$ cat config.mk
export PLATFORM = ihp-sg13g2
export DESIGN_NAME = instr_fetch_unit
export DESIGN_NICKNAME = d
export VERILOG_FILES = /design/src/rtl/instr_fetch_unit.sv
export SDC_FILE = /design/constraint.sdc
export NUM_CORES = 1
export LEC_CHECK = 0
export ABC_AREA = 1
export ABC_CLOCK_PERIOD_IN_PS = 4200
export BUFFER_PORTS_ARGS = -buffer_cell sg13g2_buf_4
export CORE_MARGIN = 22
export CORE_UTILIZATION = 50
export CTS_BUF_LIST = sg13g2_buf_8
export DETAILED_ROUTE_END_ITERATION = 7
export HOLD_SLACK_MARGIN = 0.12
export PLACE_DENSITY = 0.79
export SYNTH_ARGS = -nofsm -noshare
export SYNTH_HDL_FRONTEND = slang
export SYNTH_SLANG_ARGS = --single-unit
$ cat constraint.sdc
create_clock -name clk -period 4.2 [get_ports clk]
set_clock_uncertainty 0.2 [all_clocks]
set_input_delay 0.21 -clock clk [delete_from_list [all_inputs] [get_ports clk]]
set_output_delay 0.21 -clock clk [all_outputs]
set_load 0.02 [all_outputs]
$ cat src/rtl/instr_fetch_unit.sv
// Instruction fetch unit: owns the PC, fetches over a req/ack handshake and forms the next PC
// from branch/jump controls during the single EXEC cycle of each instruction.
module instr_fetch_unit #(
  parameter logic [31:0] RESET_PC = 32'h0000_0000,
  parameter int unsigned MAX_WAIT = 15
) (
  input  logic        clk,
  input  logic        rst,
  input  logic        PCSrc,
  input  logic        Jump,
  input  logic [31:0] SignImm,
  input  logic        imem_ack,
  input  logic [31:0] imem_rdata,
  output logic        imem_req,
  output logic [31:0] imem_addr,
  output logic [31:0] Instr,
  output logic        Instr_valid,
  output logic [31:0] PC,
  output logic [31:0] PCPlus4,
  output logic        fetch_err
);

  localparam int unsigned CntW = $clog2(MAX_WAIT + 1);
  localparam logic [CntW-1:0] CntLast = CntW'(MAX_WAIT - 1);
  localparam logic [31:0] PcInit = RESET_PC & ~32'h3;

  typedef enum logic [1:0] {StIdle, StFetch, StExec, StError} state_e;

  state_e          state_q, state_d;
  logic [31:0]     pc_q, pc_d;
  logic [31:0]     instr_q, instr_d;
  logic [CntW-1:0] cnt_q, cnt_d;
  logic [31:0]     pc_plus4;
  logic [31:0]     next_pc;

  // State register
  always_ff @(posedge clk) begin
    if (rst) begin
      state_q <= StIdle;
    end else begin
      state_q <= state_d;
    end
  end

  // Next-state logic
  always_comb begin
    state_d = state_q;
    unique case (state_q)
      StIdle:  state_d = StFetch;
      StFetch: begin
        if (imem_ack) begin
          state_d = StExec;
        end else if (cnt_q == CntLast) begin
          state_d = StError;
        end
      end
      StExec:  state_d = StFetch;
      StError: state_d = StError;
      default: state_d = StIdle;
    endcase
  end

  // Output logic
  always_comb begin
    imem_req    = 1'b0;
    Instr_valid = 1'b0;
    fetch_err   = 1'b0;
    unique case (state_q)
      StFetch: imem_req    = 1'b1;
      StExec:  Instr_valid = 1'b1;
      StError: fetch_err   = 1'b1;
      default: ;
    endcase
  end

  // Next-PC selection; jump takes priority over a taken branch
  always_comb begin
    pc_plus4 = pc_q + 32'd4;
    if (Jump) begin
      next_pc = {pc_plus4[31:28], instr_q[25:0], 2'b00};
    end else if (PCSrc) begin
      next_pc = pc_plus4 + (SignImm << 2);
    end else begin
      next_pc = pc_plus4;
    end
  end

  // Datapath register next-state
  always_comb begin
    pc_d    = pc_q;
    instr_d = instr_q;
    cnt_d   = cnt_q;
    unique case (state_q)
      StFetch: begin
        if (imem_ack) begin
          instr_d = imem_rdata;
          cnt_d   = '0;
        end else begin
          cnt_d = cnt_q + 1'b1;
        end
      end
      StExec:  pc_d = next_pc;
      default: ;
    endcase
  end

  always_ff @(posedge clk) begin
    if (rst) begin
      pc_q    <= PcInit;
      instr_q <= '0;
      cnt_q   <= '0;
    end else begin
      pc_q    <= pc_d;
      instr_q <= instr_d;
      cnt_q   <= cnt_d;
    end
  end

  assign PC        = pc_q;
  assign PCPlus4   = pc_plus4;
  assign imem_addr = pc_q;
  assign Instr     = instr_q;

endmodule

==> metrics.md, run 1 <==
| Metric | Value |
|---|---|
| Status | finished, violations left |
| Violations in the final reports | max-fanout violations |
| Worst reg2reg path depth | 30 |
| Final hold violation count | 0 |
| Most frequent cell on the critical path | sg13g2_nand2_2 |
| Die height | 181 µm |
| Most frequently used flop master after synthesis | sg13g2_dfrbpq_1 |
| Yosys Warn Count | 1 |
| Worst reg2reg path startpoint | PC[3]$_SDFFE_PP0P_ |
| Total number of vias | 5,592 |
| Main combinational cell family by area after synthesis | simple AND/OR/NAND/NOR gates |
| Leakage power total | 0.418 µW |
| Library cell with the highest instance count after synthesis | sg13g2_inv_1 |
| Fraction of the mapped netlist area in simple logic gates | 25.4% |
| # nets final | 1,156 |
| Area of the die | 0.0329 mm² |
| Kind of capture point of the worst setup path | register |
| Synthesized cell area | 0.00943 mm² |
| Endpoint of the lowest-slack register-to-register path | PC[31]$_SDFFE_PP0P_ |
| Worst Hold Depth | 2 |
| Dominant cell type by area after synthesis | sg13g2_dfrbpq_1 |
| Worst hold endpoint | Instr[17]$_SDFFE_PP0P_ |
| GP Congestion | 0.589 |
| Switching power of the nets | 376 µW |
| Data required time at the worst endpoint | 4.10 ns |
| Total iterations of the first detailed-routing run | 4 |
| Initial antenna violation count | 0 |
| Internal power summed over all cells | 1370 µW |
| # rows | 36 |
| Worst slew pin tran | 0.328 ns |
| Signal arrival time at the worst endpoint | 3.44 ns |
| Hold buffer count at CTS | 38 |
| Wire length of the first global-routing pass | 37,000 µm |
| Pin count of the biggest net entering global routing | 17 |
| Maximum number of buffers from clock root to sink | 2 |
| Proportion of synthesized chip area in sequential cells | 35.3% |
| Syn_area_per_cell | 11.8 µm² |
| TritonCTS clock tree | done |
| Final critical-path required period | 3.54 ns |
| Crit Path Max Fanout | 7 |
| Root Driver | sg13g2_buf_8 |
| Post-detailed-routing wire length | 24,100 µm |
| Die X-Extent | 181 µm |
| Routed wl Metal4 | 629 µm |
| Setup CP Type | reg -> reg |
| Peak clock frequency supported by timing | 0.282 GHz |
| Worst setup slack before clock tree synthesis | 0.676 ns |
| Resized Gates After CTS | 0 |
| Part of the total power dissipated in the clock network | 27.9% |
| Number of inserted filler cells in the final layout | 909 |
| Routed Metal3 length | 10,600 µm |
| Cell count after synthesis | 796 |
| Critical-path top delay cell | sg13g2_dfrbpq_1 |
| Library cells used by synthesis | 31 |
| Area fraction of the dominant cell type after synthesis | 35.3% |
| Unrepaired setup endpoints after global routing | no |
| Clock buffer count from CTS | 17 |
| Effective utilization at floorplan | 50.7% |
| Final number of setup-violating endpoints | 0 |
| Drt via density | 5.10 |
| Xor and xnor area share after synthesis | 6.77% |
| TritonCTS sink count | 68 |
| Overflow left after global routing | 0 |
| Setup crit start | PC[3]$_SDFFE_PP0P_ |
| Latest clock arrival within the worst-skew pair | 0.22 ns |
| Hold Path Class | reg -> reg |
| Well-tap cell count | 0 |
| Via count of the first global-routing pass | 5,664 |
| H-tree level count | 4 |
| Slew margin rel. | 86.9% |
| Top area cells in the synthesized netlist | sg13g2_dfrbpq_1, sg13g2_a21oi_1, sg13g2_nand2_1 |
| Post-CTS clock slew at the launch and capture registers of the worst setup and hold paths | 0.03 ns |
| Total half-perimeter wirelength after legalization and detailed placement | 19,700 µm |
| VDD IR-drop max | 0.00532 V |
| Post-route Metal2 wirelength | 12,800 µm |
| Startpoint of the tightest hold check path | Instr[17]$_SDFFE_PP0P_ |
| Total of max-cap violations | 0 |
| DRC viols | 0 |
| Post-route setup TNS | 0 ns |
| Reg-to-reg slack, setup | 0.66 ns |
| Most instantiated cells after synthesis | sg13g2_inv_1, sg13g2_nand2_1, sg13g2_a21oi_1 |
| Max-fanout violation count | 1 |
| Portion of total power attributed to sequential cells | 53.7% |
| Overall power of the completed layout | 1750 µW |
| Ratio of final minimum period to clock period | 84.4% |
| Register bit total from synthesis | 68 |
| Combinational Power Share | 18.3% |
| Count of routing violations after the opening detailed-route iteration | 208 |
| IO Port Bufs | 191 |
| Share of cell area taken by muxes after synthesis | 0% |
| Fraction of layout instances using a drive strength above 1 | 21.9% |
| Type of origin of the critical path | register |
| PD cells | 129 mW/mm² |
| Global router's overall resource usage | 9.77% |
| Switching Share | 21.5% |
| Routed wirelength normalized by instance count | 21.9 µm |
| Number of post-CTS setup repair buffers | 0 |
| Ports placed on the boundary | 200 |
| Slowest stage delay, CP | 0.27 ns |
| Worst path setup slack after routing | 0.655 ns |
| Final count of pins violating max slew | 0 |
| CORE AREA | 0.0186 mm² |
| Area Overhead vs Synth | 44.1% |
| Antenna violation net count after detailed routing | 0 |
| Compound-Gate Fraction of Synth Area | 19.5% |
| Count of antenna diodes in the layout | 0 |
per-layer routing:
metal	track usage, %	vias to the layer above	share of wire (%)
Metal4	0	0	2.6
Metal1	-	3057	-
Metal2	24.6	2450	53
Metal3	15.5	85	44
Metal5	0	-	0
power by group through the flow:
stage | logic [µW] | registers (µW) | clock network [µW]
2_1_floorplan | 152 | 957 | 0
3_3_place_gp | 291 | 948 | 0
3_5_place_dp | 294 | 948 | 0
4_1_cts | 318 | 941 | 501
5_1_grt | 350 | 943 | 524
6_report | 321 | 940 | 489
worst max-delay path, delay by kind of cell, from the launching register on:
kind	cells	cell delay (ns)
AND/OR/NAND/NOR	25	2.52
flip-flops	1	0.27
XOR/XNOR	1	0.17
AO/OA/AOI/OAI	2	0.15
buffers and inverters	2	0.12
worst max-delay path by stage:
stage,end,slack [ns],cells after the start
2_1_floorplan,PC[31]$_SDFFE_PP0P_,0.93,29
3_3_place_gp,PC[31]$_SDFFE_PP0P_,0.79,30
3_5_place_dp,PC[31]$_SDFFE_PP0P_,0.68,28
4_1_cts,PC[31]$_SDFFE_PP0P_,0.66,28
5_1_grt,PC[31]$_SDFFE_PP0P_,0.27,29
6_report,PC[31]$_SDFFE_PP0P_,0.66,30
layout make-up:
cell class,count,area [µm²],area share [%]
clock buffer,17,401,2.95
sequential,68,3330,24.5
tie,74,537,3.95
inverter,126,695,5.11
multi-input combinational,532,4880,35.9
timing repair buffer,268,3680,27.1
clock inverter,12,65.3,0.481
sequential cells by signal, indices dropped and copies added, names as in the netlist:
register  count
PC           30
cnt_q         4
state_q       2
Instr        32
cells in the final DEF, fill, tap and decap left out, types with 2 or more instances in the layout:
master                count
sg13g2_a21o_1             3
sg13g2_a21oi_1          113
sg13g2_a21oi_2            2
sg13g2_a221oi_1           6
sg13g2_and2_1             5
sg13g2_buf_1             39
sg13g2_buf_4            191
sg13g2_buf_8             17
sg13g2_dfrbpq_1          68
sg13g2_dlygate4sd3_1     38
sg13g2_inv_1            133
sg13g2_inv_2              5
sg13g2_nand2_1          116
sg13g2_nand2_2           11
sg13g2_nand2b_1          27
sg13g2_nand3_1           29
sg13g2_nor2_1            64
sg13g2_nor2_2             6
sg13g2_nor2b_1            9
sg13g2_nor2b_2            3
sg13g2_nor3_1            11
sg13g2_nor3_2             4
sg13g2_o21ai_1           72
sg13g2_or2_1              2
sg13g2_tiehi             68
sg13g2_tielo              6
sg13g2_xnor2_1           30
sg13g2_xor2_1            14
per-stage QoR:
step / util (%) / std cells / area [µm²] / hold slack, ns
after global routing: 73.0 / 1097 / 13600 / 0.137
after global placement: 67.1 / 1030 / 12500 / 0.0956
after CTS: 73.0 / 1097 / 13600 / 0.120
after floorplan: - / 868 / 9950 / 0.0806
final: 73.0 / 1097 / 13600 / 0.117
after detailed placement: 67.1 / 1030 / 12500 / 0.106
kinds of logic (layout without fill, tap and decap cells):
group	Yosys count	in the layout
buffers and inverters	194	423
AND/OR/NAND/NOR	291	291
flip-flops	68	68
AO/OA/AOI/OAI	197	197
XOR/XNOR	44	44
other	2	74
(Power assumes the default switching activity.)
==> run 2, diff against run 1 <==
==> config.mk (replaced) <==
export PLATFORM = ihp-sg13g2
export DESIGN_NAME = instr_fetch_unit
export DESIGN_NICKNAME = d
export VERILOG_FILES = /design/src/rtl/instr_fetch_unit.sv
export SDC_FILE = /design/constraint.sdc
export NUM_CORES = 1
export LEC_CHECK = 0
export ABC_AREA = 0
export ABC_CLOCK_PERIOD_IN_PS = 3400
export BUFFER_PORTS_ARGS = -buffer_cell sg13g2_buf_4
export CORE_MARGIN = 22
export CORE_UTILIZATION = 50
export CTS_BUF_LIST = sg13g2_buf_8
export DETAILED_ROUTE_END_ITERATION = 7
export HOLD_SLACK_MARGIN = 0.12
export PLACE_DENSITY = 0.75
export SYNTH_ARGS = -nofsm -noshare
export SYNTH_HDL_FRONTEND = slang
export SYNTH_SLANG_ARGS = --single-unit
==> constraint.sdc (replaced) <==
create_clock -name clk -period 3.4 [get_ports clk]
set_clock_uncertainty 0.2 [all_clocks]
set_input_delay 0.17 -clock clk [delete_from_list [all_inputs] [get_ports clk]]
set_output_delay 0.17 -clock clk [all_outputs]
set_load 0.02 [all_outputs]
==> metrics.md, run 2 <==
| Metric | Value |
|---|---|
| H-tree level count | 4 (unchanged) |
| Routed wl Metal4 | 1330 µm (was 629 µm) |
| # rows | 41 (was 36) |
| Root Driver | sg13g2_buf_8 (unchanged) |
| Final hold violation count | 0 (unchanged) |
| Data required time at the worst endpoint | 3.29 ns (was 4.10 ns) |
| Commonest cells after routing, fill and taps aside | sg13g2_buf_4, sg13g2_nand2_1, sg13g2_o21ai_1 (was sg13g2_buf_4, sg13g2_inv_1, sg13g2_nand2_1) |
| Final critical-path required period | 3.11 ns (was 3.54 ns) |
| Most frequently used flop master after synthesis | sg13g2_dfrbpq_1 (unchanged) |
| Reg-to-reg slack, setup | 0.29 ns (was 0.66 ns) |
| Most common cell after layout, fill and taps aside | sg13g2_buf_4 (unchanged) |
| IO Port Bufs | 191 (unchanged) |
| TritonCTS sink count | 68 (unchanged) |
| Total of max-cap violations | 0 (unchanged) |
| Ratio of final minimum period to clock period | 91.5% (was 84.4%) |
| Cell count after synthesis | 1,027 (was 796) |
| Register bit total from synthesis | 68 (unchanged) |
| Dominant cell type by area after synthesis | sg13g2_dfrbpq_1 (unchanged) |
| Count of antenna diodes in the layout | 0 (unchanged) |
| PD cells | 132 mW/mm² (was 129 mW/mm²) |
| Violations in the final reports | max-fanout violations (unchanged) |
| Library cell with the highest instance count after synthesis | sg13g2_nand2_1 (was sg13g2_inv_1) |
| Post-route Metal2 wirelength | 17,300 µm (was 12,800 µm) |
| TritonCTS clock tree | done (unchanged) |
| DRC viols | 0 (unchanged) |
| Total iterations of the first detailed-routing run | 5 (was 4) |
| Area Overhead vs Synth | 31.0% (was 44.1%) |
| Post-CTS clock slew at the launch and capture registers of the worst setup and hold paths | 0.03 ns (about the same) |
| Leakage power total | 0.618 µW (was 0.418 µW) |
| Effective utilization at floorplan | 51.5% (was 50.7%) |
| Library cells used by synthesis | 44 (was 31) |
| Post-route setup TNS | 0 ns (unchanged) |
| VDD IR-drop max | 0.00397 V (was 0.00532 V) |
| Die X-Extent | 203 µm (was 181 µm) |
| Overflow left after global routing | 0 (unchanged) |
| Post-detailed-routing wire length | 33,900 µm (was 24,100 µm) |
| Largest register FFs | 32 (unchanged) |
| Drt via density | 5.81 (was 5.10) |
| Routed Metal3 length | 15,300 µm (was 10,600 µm) |
| Wire length of the first global-routing pass | 52,800 µm (was 37,000 µm) |
| Crit Path Max Fanout | 7 (unchanged) |
| Well-tap cell count | 0 (unchanged) |
| Initial antenna violation count | 0 (unchanged) |
| Worst slew pin tran | 0.371 ns (was 0.328 ns) |
| Signal arrival time at the worst endpoint | 3.00 ns (was 3.44 ns) |
| Pin count of the biggest net entering global routing | 17 (unchanged) |
| Global router's overall resource usage | 10.9% (was 9.77%) |
| Routed wirelength normalized by instance count | 25.5 µm (was 21.9 µm) |
| Total number of vias | 7,735 (was 5,592) |
| Count of routing violations after the opening detailed-route iteration | 492 (was 208) |
| Area fraction of the dominant cell type after synthesis | 26.3% (was 35.3%) |
| Kind of capture point of the worst setup path | register (unchanged) |
| Synthesized cell area | 0.0127 mm² (was 0.00943 mm²) |
| Yosys Warn Count | 1 (unchanged) |
| Syn_area_per_cell | 12.4 µm² (was 11.8 µm²) |
| Area of the die | 0.0413 mm² (was 0.0329 mm²) |
| Hold Path Class | reg -> reg (unchanged) |
| Minimum hold slack | 0.119 ns (was 0.117 ns) |
| Final number of setup-violating endpoints | 0 (unchanged) |
| Clock buffer count from CTS | 17 (unchanged) |
| Type of origin of the critical path | register (unchanged) |
| Via count of the first global-routing pass | 7,716 (was 5,664) |
| Proportion of synthesized chip area in sequential cells | 26.3% (was 35.3%) |
| Slew margin rel. | 85.2% (was 86.9%) |
| Fraction of layout instances using a drive strength above 1 | 18.0% (was 21.9%) |
| Antenna violation net count after detailed routing | 0 (unchanged) |
| CORE AREA | 0.0246 mm² (was 0.0186 mm²) |
| Ports placed on the boundary | 200 (unchanged) |
| Maximum number of buffers from clock root to sink | 2 (unchanged) |
| Final count of pins violating max slew | 0 (unchanged) |
| Latest clock arrival within the worst-skew pair | 0.23 ns (was 0.22 ns) |
| Setup CP Type | reg -> reg (unchanged) |
| GP Congestion | 0.573 (was 0.589) |
| Status | finished, violations left (unchanged) |
| Top area cells in the synthesized netlist | sg13g2_dfrbpq_1, sg13g2_nand2_1, sg13g2_o21ai_1 (was sg13g2_dfrbpq_1, sg13g2_a21oi_1, sg13g2_nand2_1) |
| Max-fanout violation count | 1 (unchanged) |
| Peak clock frequency supported by timing | 0.322 GHz (was 0.282 GHz) |
| Resized Gates After CTS | 0 (unchanged) |
| # nets final | 1,390 (was 1,156) |
| Total half-perimeter wirelength after legalization and detailed placement | 26,700 µm (was 19,700 µm) |
| Die height | 203 µm (was 181 µm) |
| Unrepaired setup endpoints after global routing | no (unchanged) |
| Most instantiated cells after synthesis | sg13g2_nand2_1, sg13g2_o21ai_1, sg13g2_a21oi_1 (was sg13g2_inv_1, sg13g2_nand2_1, sg13g2_a21oi_1) |
==> run 2: changes by cell type in the layout (fill, tap and decap cells not counted), sizes merged, moves of 20 or more <==
cell	before	now
a22oi	1	21
and2	5	28
buf	247	297
dlygate4sd3	38	59
inv	138	63
nand4	1	24
nor2	70	97
o21ai	72	99
xnor2	30	58
==> run 2: per-layer routing <==
metal   global-route usage, %  part of all wire [%]
Metal3                   17.3                    45
Metal5                      0                     0
Metal2                   27.0                    51
Metal4                  0.181                   3.9
==> run 2: area by class of cell <==
cell class                      count  area (µm²)
Fill cell                        1277        8010
Multi-Input combinational cell    770        7610
Timing Repair Buffer              339        4380
Sequential cell                    68        3330
Tie cell                           74         537
Clock buffer                       17         401
Inverter                           51         288
Clock inverter                     12        65.3
==> run 2: stage by stage <==
step	power, µW	setup WS (ns)	std cells	utilization [%]	area, µm²
detailed placement	1530	0.257	1241	61.6	15200
CTS	2200	0.244	1329	67.4	16600
floorplan	1390	0.546	1099	-	13200
finish	2190	0.290	1331	67.5	16600
global placement	1530	0.300	1241	61.6	15200
global route	2270	0.00000466	1331	67.5	16600
==> run 2: repair_timing <==
action,CTS,global route
endpoints found under the hold margin,46,0
setup buffers,0,2
hold buffers,59,0
endpoints found under the setup margin,0,3
==> run 2: final timing paths <==
| path | from | endpoint | cells past startpoint |
|---|---|---|---|
| max | PC[8]$_SDFFE_PP0P_ | PC[27]$_SDFFE_PP0P_ | 15 |
| min | Instr[4]$_SDFFE_PP0P_ | Instr[4]$_SDFFE_PP0P_ | 2 |
| max reg2reg | PC[8]$_SDFFE_PP0P_ | PC[27]$_SDFFE_PP0P_ | 15 |
| min reg2reg | Instr[4]$_SDFFE_PP0P_ | Instr[4]$_SDFFE_PP0P_ | 2 |
==> run 2: cell families (layout without fill, tap and decap cells) <==
kind of cell,count (synthesis),after routing,share of synthesized area (%)
AO/OA/AOI/OAI,251,251,19.5
multiplexers,11,11,1.57
other,2,74,0.114
XOR/XNOR,78,78,8.93
buffers and inverters,187,419,13.6
flip-flops,68,68,26.3
AND/OR/NAND/NOR,430,430,29.9
==> run 2: worst max-delay path: stages, from the launching register on <==
cell	delay (ns)
sg13g2_dfrbpq_1	0.27
sg13g2_nand4_1	0.21
sg13g2_nor4_2	0.26
sg13g2_xnor2_1	0.18
sg13g2_inv_2	0.10
sg13g2_a221oi_1	0.17
sg13g2_o21ai_1	0.13
sg13g2_a21oi_2	0.14
sg13g2_a221oi_1	0.18
sg13g2_buf_1	0.14
sg13g2_a221oi_1	0.33
sg13g2_or3_1	0.19
sg13g2_and4_1	0.16
sg13g2_and3_1	0.12
sg13g2_o21ai_1	0.08
sg13g2_a221oi_1	0.12
==> run 2: power by group <==
part           switching, µW  total, µW  internal (µW)
logic                    231        433            201
registers               20.4       1140           1120
clock network            246        621            374
total                    498       2190           1700
